**src/rtl/demux1_4_latch.sv**
```systemverilog
// demux1_4_latch: registered 1-to-4 demultiplexer loaded by a debounced push button.
// Each accepted press writes din into the destination register chosen by s.
// Every destination register has a dirty flag. A press that bounces or is too
// short is ignored. Holding the button down produces exactly one write.
module demux1_4_latch #(
    parameter int WIDTH           = 3,
    parameter int DEBOUNCE_CYCLES = 1_000_000
) (
    input  logic             clk,
    input  logic             rst,
    input  logic [WIDTH-1:0] din,
    input  logic [1:0]       s,
    input  logic             btn,
    input  logic             clr,
    output logic [WIDTH-1:0] ya,
    output logic [WIDTH-1:0] yb,
    output logic [WIDTH-1:0] yc,
    output logic [WIDTH-1:0] yd,
    output logic [3:0]       dirty,
    output logic             wr,
    output logic             busy
);

    // The counter only has to reach DEBOUNCE_CYCLES-1.
    localparam int              CNT_W   = $clog2(DEBOUNCE_CYCLES);
    localparam logic [CNT_W-1:0] CNT_MAX = CNT_W'(DEBOUNCE_CYCLES - 1);
    localparam logic [CNT_W-1:0] CNT_ONE = CNT_W'(1);

    typedef enum logic [1:0] {
        IDLE = 2'd0,  // button released and stable
        DOWN = 2'd1,  // button seen high, waiting for it to stay high
        HELD = 2'd2,  // press accepted and written, waiting for release
        UP   = 2'd3   // button seen low, waiting for it to stay low
    } state_t;

    state_t                   state_q;
    logic [CNT_W-1:0]         cnt_q;
    logic                     wr_q;
    logic                     busy_q;
    logic                     sync1_q;
    logic                     btn_s_q;
    logic [3:0][WIDTH-1:0]    y_q;
    logic [3:0][WIDTH-1:0]    y_d;
    logic [3:0]               dirty_q;
    logic [3:0]               dirty_d;
    logic                     commit;

    // Two-flop synchronizer. Only this block reads the asynchronous button.
    always_ff @(posedge clk) begin
        if (rst) begin
            sync1_q <= 1'b0;
            btn_s_q <= 1'b0;
        end else begin
            // NOTE: non-blocking assignments make every flop sample the old value of its
            // source, so this is a real two-stage shift and not a single wire.
            sync1_q <= btn;
            btn_s_q <= sync1_q;
        end
    end

    // A write commits on the edge where DOWN has seen enough stable high samples.
    assign commit = (state_q == DOWN) && btn_s_q && (cnt_q == CNT_MAX);

    // Debounce FSM. wr and busy are registered here together with the state.
    always_ff @(posedge clk) begin
        if (rst) begin
            state_q <= IDLE;
            cnt_q   <= '0;
            wr_q    <= 1'b0;
            busy_q  <= 1'b0;
        end else begin
            wr_q <= 1'b0;
            case (state_q)
                IDLE: begin
                    if (btn_s_q) begin
                        state_q <= DOWN;
                        cnt_q   <= CNT_ONE;
                        busy_q  <= 1'b1;
                    end
                end
                DOWN: begin
                    if (!btn_s_q) begin
                        state_q <= IDLE;
                        cnt_q   <= '0;
                        busy_q  <= 1'b0;
                    end else if (cnt_q == CNT_MAX) begin
                        state_q <= HELD;
                        cnt_q   <= '0;
                        wr_q    <= 1'b1;
                    end else begin
                        cnt_q <= cnt_q + CNT_ONE;
                    end
                end
                HELD: begin
                    if (!btn_s_q) begin
                        state_q <= UP;
                        cnt_q   <= CNT_ONE;
                    end
                end
                UP: begin
                    if (btn_s_q) begin
                        state_q <= HELD;
                        cnt_q   <= '0;
                    end else if (cnt_q == CNT_MAX) begin
                        state_q <= IDLE;
                        cnt_q   <= '0;
                        busy_q  <= 1'b0;
                    end else begin
                        cnt_q <= cnt_q + CNT_ONE;
                    end
                end
                default: begin
                    state_q <= IDLE;
                    cnt_q   <= '0;
                    busy_q  <= 1'b0;
                end
            endcase
        end
    end

    // Next value of the destination registers. clr wipes all of them first.
    // A commit on the same edge then writes its own register.
    always_comb begin
        // NOTE: default every output of a combinational block first. Any path that
        // leaves an output unassigned would infer a latch.
        y_d     = y_q;
        dirty_d = dirty_q;
        if (clr) begin
            y_d     = '0;
            dirty_d = '0;
        end
        if (commit) begin
            y_d[s]     = din;
            dirty_d[s] = 1'b1;
        end
    end

    // Destination registers and dirty flags. rst overrides clr and any write.
    always_ff @(posedge clk) begin
        if (rst) begin
            y_q     <= '0;
            dirty_q <= '0;
        end else begin
            y_q     <= y_d;
            dirty_q <= dirty_d;
        end
    end

    assign ya    = y_q[0];
    assign yb    = y_q[1];
    assign yc    = y_q[2];
    assign yd    = y_q[3];
    assign dirty = dirty_q;
    assign wr    = wr_q;
    assign busy  = busy_q;

endmodule

```
**config.mk**
```make
export PLATFORM = ihp-sg13g2
export DESIGN_NAME = demux1_4_latch
export DESIGN_NICKNAME = d
export VERILOG_FILES = /design/src/rtl/demux1_4_latch.sv
export SDC_FILE = /design/constraint.sdc
export NUM_CORES = 1
export LEC_CHECK = 0
export ABC_AREA = 1
export BUFFER_PORTS_ARGS = -buffer_cell sg13g2_buf_2
export CAP_MARGIN = 20
export CORE_MARGIN = 22
export CORE_UTILIZATION = 50
export DETAILED_ROUTE_END_ITERATION = 6
export PLACE_DENSITY = 0.72
export SETUP_SLACK_MARGIN = 0.3
export SLEW_MARGIN = 30
export SYNTH_ARGS = -nofsm -noshare
export SYNTH_HDL_FRONTEND = slang
export SYNTH_SLANG_ARGS = --single-unit
export TNS_END_PERCENT = 5
```
**constraint.sdc**
```tcl
create_clock -name clk -period 1.65 [get_ports clk]
set_input_delay 0.0825 -clock clk [delete_from_list [all_inputs] [get_ports clk]]
set_output_delay 0.0825 -clock clk [all_outputs]
set_load 0.03 [all_outputs]
```
==> results.md, run 1 <==
* Hold Path End: yd[2]
* Worst R2R End: cnt_q[19]
* First-pass DRT Iterations at 4
* Share of the yosys chip area belonging to registers at 0.573
* Crit-path cells: nand3_1 -> nor2_2 -> nand3_1 -> nor3_2 -> nand3_1 -> buf_2 -> nor2b_2 -> inv_2 -> nor2_2 -> nor2_1 -> nor2_1
* # clock sinks at 42
* Ranking of synthesized cells by area: dfrbpq_1, nor2_1, nor3_1
* Total leakage power at 177 nW
* Largest area contributor in the netlist: dfrbpq_1
* Post-placement cell count at 298
* Reg clk slew, reported paths at 0.05 ns
* Die Wd at 129 um
* Clk buf depth at 2
* Slowest cell delay on critical path at 0.20 ns
* Clk Tree Root Cell: buf_4
* Routed WL at 6170 um
* IO Port Bufs at 26
* Status: completed
* Rows at 22
* Count leader, synth: dfrbpq_1
* Worst hold path cell count at 3
* Final worst slack at 0.254 ns
* Net count, final at 327
* Ratio of cells with drive above 1 in the final layout at 0.174
* Share of the synthesized area in the top cell type at 0.573
* Max FO, Critical Path at 5
* Remaining DRCs at 0
* Crit path kind: flop to flop
* Final period util at 0.846
* Initial DRC count at 64
* # diodes at 0
* RSZ-0062 raised after global routing: yes
* Core area at 7030 um^2
* Crit start category: flop
* Pwr Total at 2.20 mW
* Max-slew headroom at 0.929
* FF+latch count, synth at 42
* Routed Antenna Nets at 0
* Minimum clock period at 1.40 ns
* Post-DP HPWL at 4680 um
* Die footprint at 16600 um^2
* Dpl ws at 0.269 ns
* R2R Path Start: cnt_q[0]
* Final setup viols at 0
* Clock buffer count from CTS at 9
* Wire per inst at 19.2 um
* HP Start: din[2]
* Actual slew at the worst max-slew pin at 0.177 ns
* Cells after Synth at 223
* Mapped Area at 3590 um^2
* Power Density at 491 nW/um^2
* Unique masters post-synth at 23
* Peak VDD IR at 5.11 mV
* FF-to-FF setup slack at 0.25 ns
* Fmax at 0.716 GHz
* I/O pin count at 27
* Critical Path RT at 1.76 ns
* Final Non-Filler Cells at 322
* Hold_ws at 0.0980 ns
* RePlAce Congestion at 0.515
* GRT Resource Usage Total at 0.0541
* Area delta synth->final at 24.4%
* DR vias at 1718
* Post-synth top cells: dfrbpq_1, nor2_1, inv_1, nor3_1, nand2_1
* Top_reg_cell synth: dfrbpq_1
* Setup Skew at 0.00369 ns
* Die extent in y at 129 um
* CTS tree: built
* Pins over their fanout limit at 0
* Worst setup EP type: flop
* Critical path arrival at 1.50 ns
* Mean Syn Cell Area at 16.1 um^2
* Critical-path top delay cell: dfrbpq_2
* Yosys warns at 1
* N_taps at 0
* Final Hold Fails at 0
* First-pass GRT wire length at 9780 um
* Pin count of the biggest net entering global routing at 9
* Vias in the first global route at 1680
* DR vias/cell at 5.34
* Worst-case reg-to-reg path depth at 11
* Grt ovf at 0
* Initial antenna violation count at 0
* Worst hold path type: input port to flop
* Initial core utilization at 0.511
* TNS Setup at 0 ns
* Max-slew violation count at 0
* Worst-Skew Late Latency at 0.23 ns
* Crit-path most repeated cell: nand3_1
* Htree depth at 3
* Max-Cap Viols at 0
==> layout by cell type, fill, tap and decap left out, types with 5 or more instances in the layout <==
master / Yosys / final
inv_2: 2 / 5
a22oi_1: 13 / 13
buf_2: 0 / 28
nand2_1: 21 / 21
buf_1: 5 / 17
tiehi: 1 / 42
a21oi_1: 13 / 13
nor2_1: 33 / 32
inv_1: 23 / 26
dfrbpq_1: 42 / 40
buf_4: 0 / 10
nor3_2: 4 / 6
nand3_1: 6 / 6
o21ai_1: 18 / 18
nor3_1: 22 / 20
==> cell families (layout without fill, tap and decap cells) <==
kind of cell | after synthesis | in the layout | share of synthesized area
and+or+nand+nor | 105 | 105 | 0.254
AOI/OAI and AO/OA | 45 | 45 | 0.122
DFF | 42 | 42 | 0.573
buffers and inverters | 30 | 88 | 0.0490
other | 1 | 42 | 0.00202
==> worst max-delay path, delay by kind of cell, from the launching register on <==
kind,cells,cell delay (ns)
and+or+nand+nor,9,0.93
DFF,1,0.20
buffers and inverters,2,0.17
==> registers in the layout, indices dropped and copies added, names as in the netlist, 2 cells and up <==
name and flops:
cnt_q 20, yb 3, dirty 4, state_q 2, yc 3, yd 3
ya 3
==> routing by layer <==
metal,track usage,wire [um],up-vias
Metal2,0.144,3360,727
Metal4,0,200,0
Metal5,0,0,-
Metal1,-,-,943
Metal3,0.0809,2610,48
==> layout make-up <==
cell class | count | area [um^2]
timing repair buffer | 48 | 425
fill | 368 | 2560
multi-input combinational | 150 | 1370
clock buffer | 9 | 131
sequential | 42 | 2060
tie | 42 | 305
inverter | 25 | 145
clock inverter | 6 | 32.7
==> through the flow <==
stage	instance area, um^2	util
after floorplan	3890	-
after global placement	4180	0.595
after detailed placement	4180	0.595
after CTS	4420	0.629
after global routing	4470	0.636
final	4470	0.636
==> where the power goes <==
group          switching, mW  internal, mW
clock                  0.236         0.211
combinational          0.195        0.0871
sequential            0.0220          1.44
total                  0.452          1.74
==> worst max path at each step <==
stage | endpoint | depth (start not counted) | slack [ns] | start
6_report | cnt_q[19] | 11 | 0.25 | cnt_q[0]
5_1_grt | cnt_q[19] | 10 | 0.18 | cnt_q[0]
4_1_cts | cnt_q[2] | 10 | 0.29 | state_q[0]
3_5_place_dp | cnt_q[17] | 8 | 0.27 | cnt_q[0]
3_3_place_gp | cnt_q[18] | 9 | 0.29 | cnt_q[0]
2_1_floorplan | cnt_q[19] | 10 | 0.35 | cnt_q[0]
==> timing repair <==
| action | in CTS | in global routing |
|---|---|---|
| setup endpoints to repair | 20 | 29 |
| pin swaps | 2 | 5 |
| setup buffers | 4 | 3 |
| hold buffers | 2 | 0 |
| resized for setup | 0 | 9 |
| hold endpoints to repair | 3 | 0 |
Note: power is estimated with default switching activity, not from simulation.
==> inputs of run 2 (changes only) <==
==> constraint.sdc (replaced) <==
create_clock -name clk -period 1.3 [get_ports clk]
set_input_delay 0.065 -clock clk [delete_from_list [all_inputs] [get_ports clk]]
set_output_delay 0.065 -clock clk [all_outputs]
set_load 0.03 [all_outputs]
==> results.md, run 2 (same netlist as run 1, synthesis figures left out) <==
* Status: completed
* Combinational Power Share at 0.177
* CTS tree: built
* Crit path kind: flop to flop
* Minimum clock period at 1.27 ns
* Setup Skew at 0.00711 ns
* Hold_ws at 0.00498 ns
* Reg clk slew, reported paths at 0.05 ns
* Power Density at 610 nW/um^2
* Ratio of cells with drive above 1 in the final layout at 0.305
* Critical-path top delay cell: dfrbpq_1
* Htree depth at 3
* Clk pwr share at 0.192
* # diodes at 0
* Top delay family on crit path: simple AND/OR/NAND/NOR gates
* Commonest cells after routing, fill and taps aside: tiehi, buf_2, dfrbpq_1, buf_1, nor2_1
* Max-slew headroom at 0.923
* Rows at 22
* Initial antenna violation count at 0
* Grt ovf at 0
* Critical path arrival at 1.38 ns
* Initial DRC count at 89
* Vias in the first global route at 1847
* P_int at 2.31 mW
* Die footprint at 16600 um^2
* Fmax at 0.789 GHz
* Clock buffer count from CTS at 9
* Post-route cell area at 4850 um^2
* DR vias/cell at 5.32
* Routed Antenna Nets at 0
* Peak VDD IR at 6.67 mV
* Net count, final at 349
* Clk Tree Root Cell: buf_4
* Metal2 usage at 0.146
* Net Sw Frac at 0.219
* Clk buf depth at 2
* Remaining DRCs at 0
* Max-Cap Viols at 0
* Total leakage power at 160 nW
* Max FO, Critical Path at 4
* DR vias at 1829
* Die Wd at 129 um
* Final setup viols at 0
* Actual slew at the worst max-slew pin at 0.193 ns
* RSZ-0062 raised after global routing: yes
* First-pass DRT Iterations at 4
* Worst-Skew Late Latency at 0.23 ns
* GRT Resource Usage Total at 0.0567
* First-pass GRT wire length at 10400 um
* Post-placement cell count at 315
* Critical Path RT at 1.42 ns
* Metal4 GRT Util at 0
* Most crowded layer after global routing: Metal2
* Pin count of the biggest net entering global routing at 9
* Wire per inst at 18.9 um
* Final Hold Fails at 0
* Fill count at 346
* Die extent in y at 129 um
* Slowest cell delay on critical path at 0.20 ns
* RePlAce Congestion at 0.516
* Area delta synth->final at 35.1%
* Net Sw Power at 0.647 mW
* N_taps at 0
* Pins over their fanout limit at 0
* Worst path bufs/invs at 1
* I/O pin count at 27
* Placed Area at 4310 um^2
* Max-slew violation count at 0
* Core area at 7030 um^2
* Worst setup EP type: flop
* Post-DP HPWL at 4790 um
* Routed WL at 6520 um
* Largest Register: cnt_q
* IO Port Bufs at 26
* # clock sinks at 42
* Max FFs per register at 20
* Grt Metal3 use at 0.0879
* Initial core utilization at 0.511
* Final period util at 0.974
* Worst hold path type: input port to flop
* Crit-path cells: nand3_1 -> nor2_2 -> nand4_1 -> buf_2 -> nor3_2 -> nand2_2 -> o21ai_1 -> nor2_1
* Most common cell after layout, fill and taps aside: tiehi
* Seq pwr share at 0.631
* Final Non-Filler Cells at 344
* Crit start category: flop
[run 2: cell types whose count changed in the layout (fill, tap and decap cells not counted), sizes merged]
cell	before	now
buf	55	76
dlygate4sd3	2	3
[run 2: final timing paths]
| check | end | startpoint | slack, ns | cells after the start |
|---|---|---|---|---|
| worst min register to register | btn_s_q | sync1_q | 0.26 | 1 |
| worst max register to register | yc[0] | cnt_q[0] | 0.03 | 8 |
| worst min-delay path | busy | rst | 0.005 | 2 |
| worst max-delay path | yc[0] | cnt_q[0] | 0.03 | 8 |
[run 2: power groups by stage]
stage	Sequential [mW]	Clock [mW]	Combinational [mW]
floorplan	1.89	0	0.216
global placement	1.87	0	0.356
detailed placement	1.88	0	0.364
CTS	1.85	0.580	0.371
global route	1.87	0.627	0.580
finish	1.87	0.567	0.524
[run 2: final cells by class]
class,count,area [um^2],area share
clock inverter,6,32.7,0.00673
clock buffer,9,131,0.0269
multi-input combinational,150,1500,0.309
sequential,42,2080,0.428
timing repair buffer,70,640,0.132
tie,42,305,0.0628
inverter,25,165,0.0340
[run 2: metrics by stage]
step | util | power, mW | TNS (ns) | setup slack (ns)
floorplan | - | 2.10 | -0.00230 | -0.00230
CTS | 0.657 | 2.80 | 0 | 0.0614
global route | 0.691 | 3.08 | -1.08 | -0.0826
global placement | 0.613 | 2.23 | 0 | 0.000504
detailed placement | 0.613 | 2.24 | 0 | 0.0163
finish | 0.691 | 2.96 | 0 | 0.0333
[run 2: timing repair]
item / 4_1_cts / 5_1_grt
setup buffers: 6 / 5
setup endpoints to repair: 38 / 39
endpoints found under the hold margin: 2 / 0
pin swaps: 7 / 20
hold buffers: 3 / 0
resized for setup: 15 / 49
[run 2: layer usage]
layer   share of wire  wire length (um)
Metal5              0                 0
Metal4          0.041               269
Metal3           0.44              2840
Metal2           0.52              3400
==> inputs of run 3 (changes only) <==
--- a/config.mk
+++ b/config.mk
@@ -12,6 +12,7 @@
 export CORE_UTILIZATION = 50
 export DETAILED_ROUTE_END_ITERATION = 6
 export PLACE_DENSITY = 0.72
+export RECOVER_POWER = 100
 export SETUP_SLACK_MARGIN = 0.3
 export SLEW_MARGIN = 30
 export SYNTH_ARGS = -nofsm -noshare
==> results.md, run 3 (same netlist as run 1, synthesis figures left out) <==
* R2R Path Start: cnt_q[0]
* Final worst slack at 0.0312 ns
* Critical Path RT at 1.41 ns
* # diodes at 0
* Wire per inst at 19.0 um
* Clk Tree Root Cell: buf_4
* I/O pin count at 27
* Max-slew violation count at 0
* Ratio of cells with drive above 1 in the final layout at 0.250
* TNS Setup at 0 ns
* Clock buffer count from CTS at 9
* Total leakage power at 160 nW
* Largest Register: cnt_q
* Setup Skew at 0.00753 ns
* Final period util at 0.976
* Die Wd at 129 um
* Fin util at 0.686
* Max-slew headroom at 0.923
* Most common cell after layout, fill and taps aside: buf_1
* Max FFs per register at 20
* Vias in the first global route at 1847
* Post-DP HPWL at 4790 um
* Commonest cells after routing, fill and taps aside: buf_1, tiehi, dfrbpq_1
* Max-Cap Viols at 0
* Dpl ws at 0.0163 ns
* IO Port Bufs at 26
* Peak VDD IR at 6.71 mV
* Power Density at 614 nW/um^2
* Pin count of the biggest net entering global routing at 9
* DR vias/cell at 5.30
* Worst-Skew Late Latency at 0.22 ns
* N_taps at 0
* Status: completed
* First-pass GRT wire length at 10400 um
* Fmax at 0.788 GHz
* Worst setup EP type: flop
* Area delta synth->final at 34.2%
* Htree depth at 3
* # clock sinks at 42
* Routed WL at 6520 um
* DR vias at 1823
* Remaining DRCs at 0
* Initial antenna violation count at 0
* GRT Resource Usage Total at 0.0567
* HP Start: rst
* Initial core utilization at 0.511
* Die extent in y at 129 um
* RePlAce Congestion at 0.516
* Rows at 22
* Crit start category: flop
* Die footprint at 16600 um^2
* CTS tree: built
* Fill count at 353
* Reg clk slew, reported paths at 0.05 ns
* Net count, final at 349
* Final setup viols at 0
* Initial DRC count at 90
* Final Hold Fails at 0
* Core area at 7030 um^2
* CP startpoint: cnt_q[0]
* Worst hold path type: input port to flop
* First-pass DRT Iterations at 4
* Pins over their fanout limit at 0
* Actual slew at the worst max-slew pin at 0.193 ns
* Max FO, Critical Path at 4
* Critical path arrival at 1.38 ns
* RSZ-0062 raised after global routing: yes
* Routed Antenna Nets at 0
* Crit path kind: flop to flop
* Grt ovf at 0
* Minimum clock period at 1.27 ns
* Clk buf depth at 2
[run 3: cell count changes in the layout (fill, tap and decap cells not counted)]
| cell | before | now |
|---|---|---|
| buf_1 | 31 | 50 |
| buf_2 | 32 | 13 |
[run 3: area by class of cell]
| class | instances | area (um^2) | area share |
|---|---|---|---|
| tie cells | 42 | 305 | 0.0633 |
| flip-flops and latches | 42 | 2080 | 0.431 |
| multi-input cells | 150 | 1500 | 0.311 |
| clock inverters | 6 | 32.7 | 0.00678 |
| repair buffers | 70 | 606 | 0.126 |
| inverters | 25 | 165 | 0.0343 |
| clock buffers | 9 | 131 | 0.0271 |
[run 3: path summary, 6_finish.rpt]
path | cells after the start | slack (ns) | end
worst max register to register | 8 | 0.03 | yc[0]
worst max-delay path | 8 | 0.03 | yc[0]
worst min register to register | 1 | 0.26 | btn_s_q
worst min-delay path | 2 | 0.07 | busy
[run 3: metal layers]
metal / GRT usage / routed length, um
Metal4: 0 / 217
Metal3: 0.0879 / 2850
Metal5: 0 / 0
Metal2: 0.146 / 3450
[run 3: worst max-delay path, cell delays in order, from the launching register on]
cell,delay [ns]
dfrbpq_1,0.20
nand3_1,0.13
nor2_2,0.10
nand4_1,0.14
buf_2,0.13
nor3_2,0.16
nand2_2,0.13
o21ai_1,0.13
nor2_1,0.05
[run 3: repair_timing]
item                                    in CTS  in global routing
gates resized for setup                     15                 49
endpoints found under the setup margin      38                 39
hold buffers                                 3                  0
hold endpoints to repair                     2                  0
pin swaps                                    7                 20
setup buffers                                6                  5
[run 3: power by group]
part	switching, mW	total, mW	internal (mW)
combinational	0.318	0.522	0.204
sequential	0.0314	1.87	1.84
clock	0.298	0.566	0.268
[run 3: through the flow]
step | hold slack (ns) | power, mW | std cells | area, um^2
final | 0.0720 | 2.96 | 344 | 4820
after global routing | 0.0599 | 3.07 | 344 | 4820
after CTS | 0.00623 | 2.80 | 339 | 4620
after detailed placement | 0.221 | 2.24 | 315 | 4310
after global placement | 0.225 | 2.23 | 315 | 4310
after floorplan | 0.155 | 2.10 | 264 | 3890
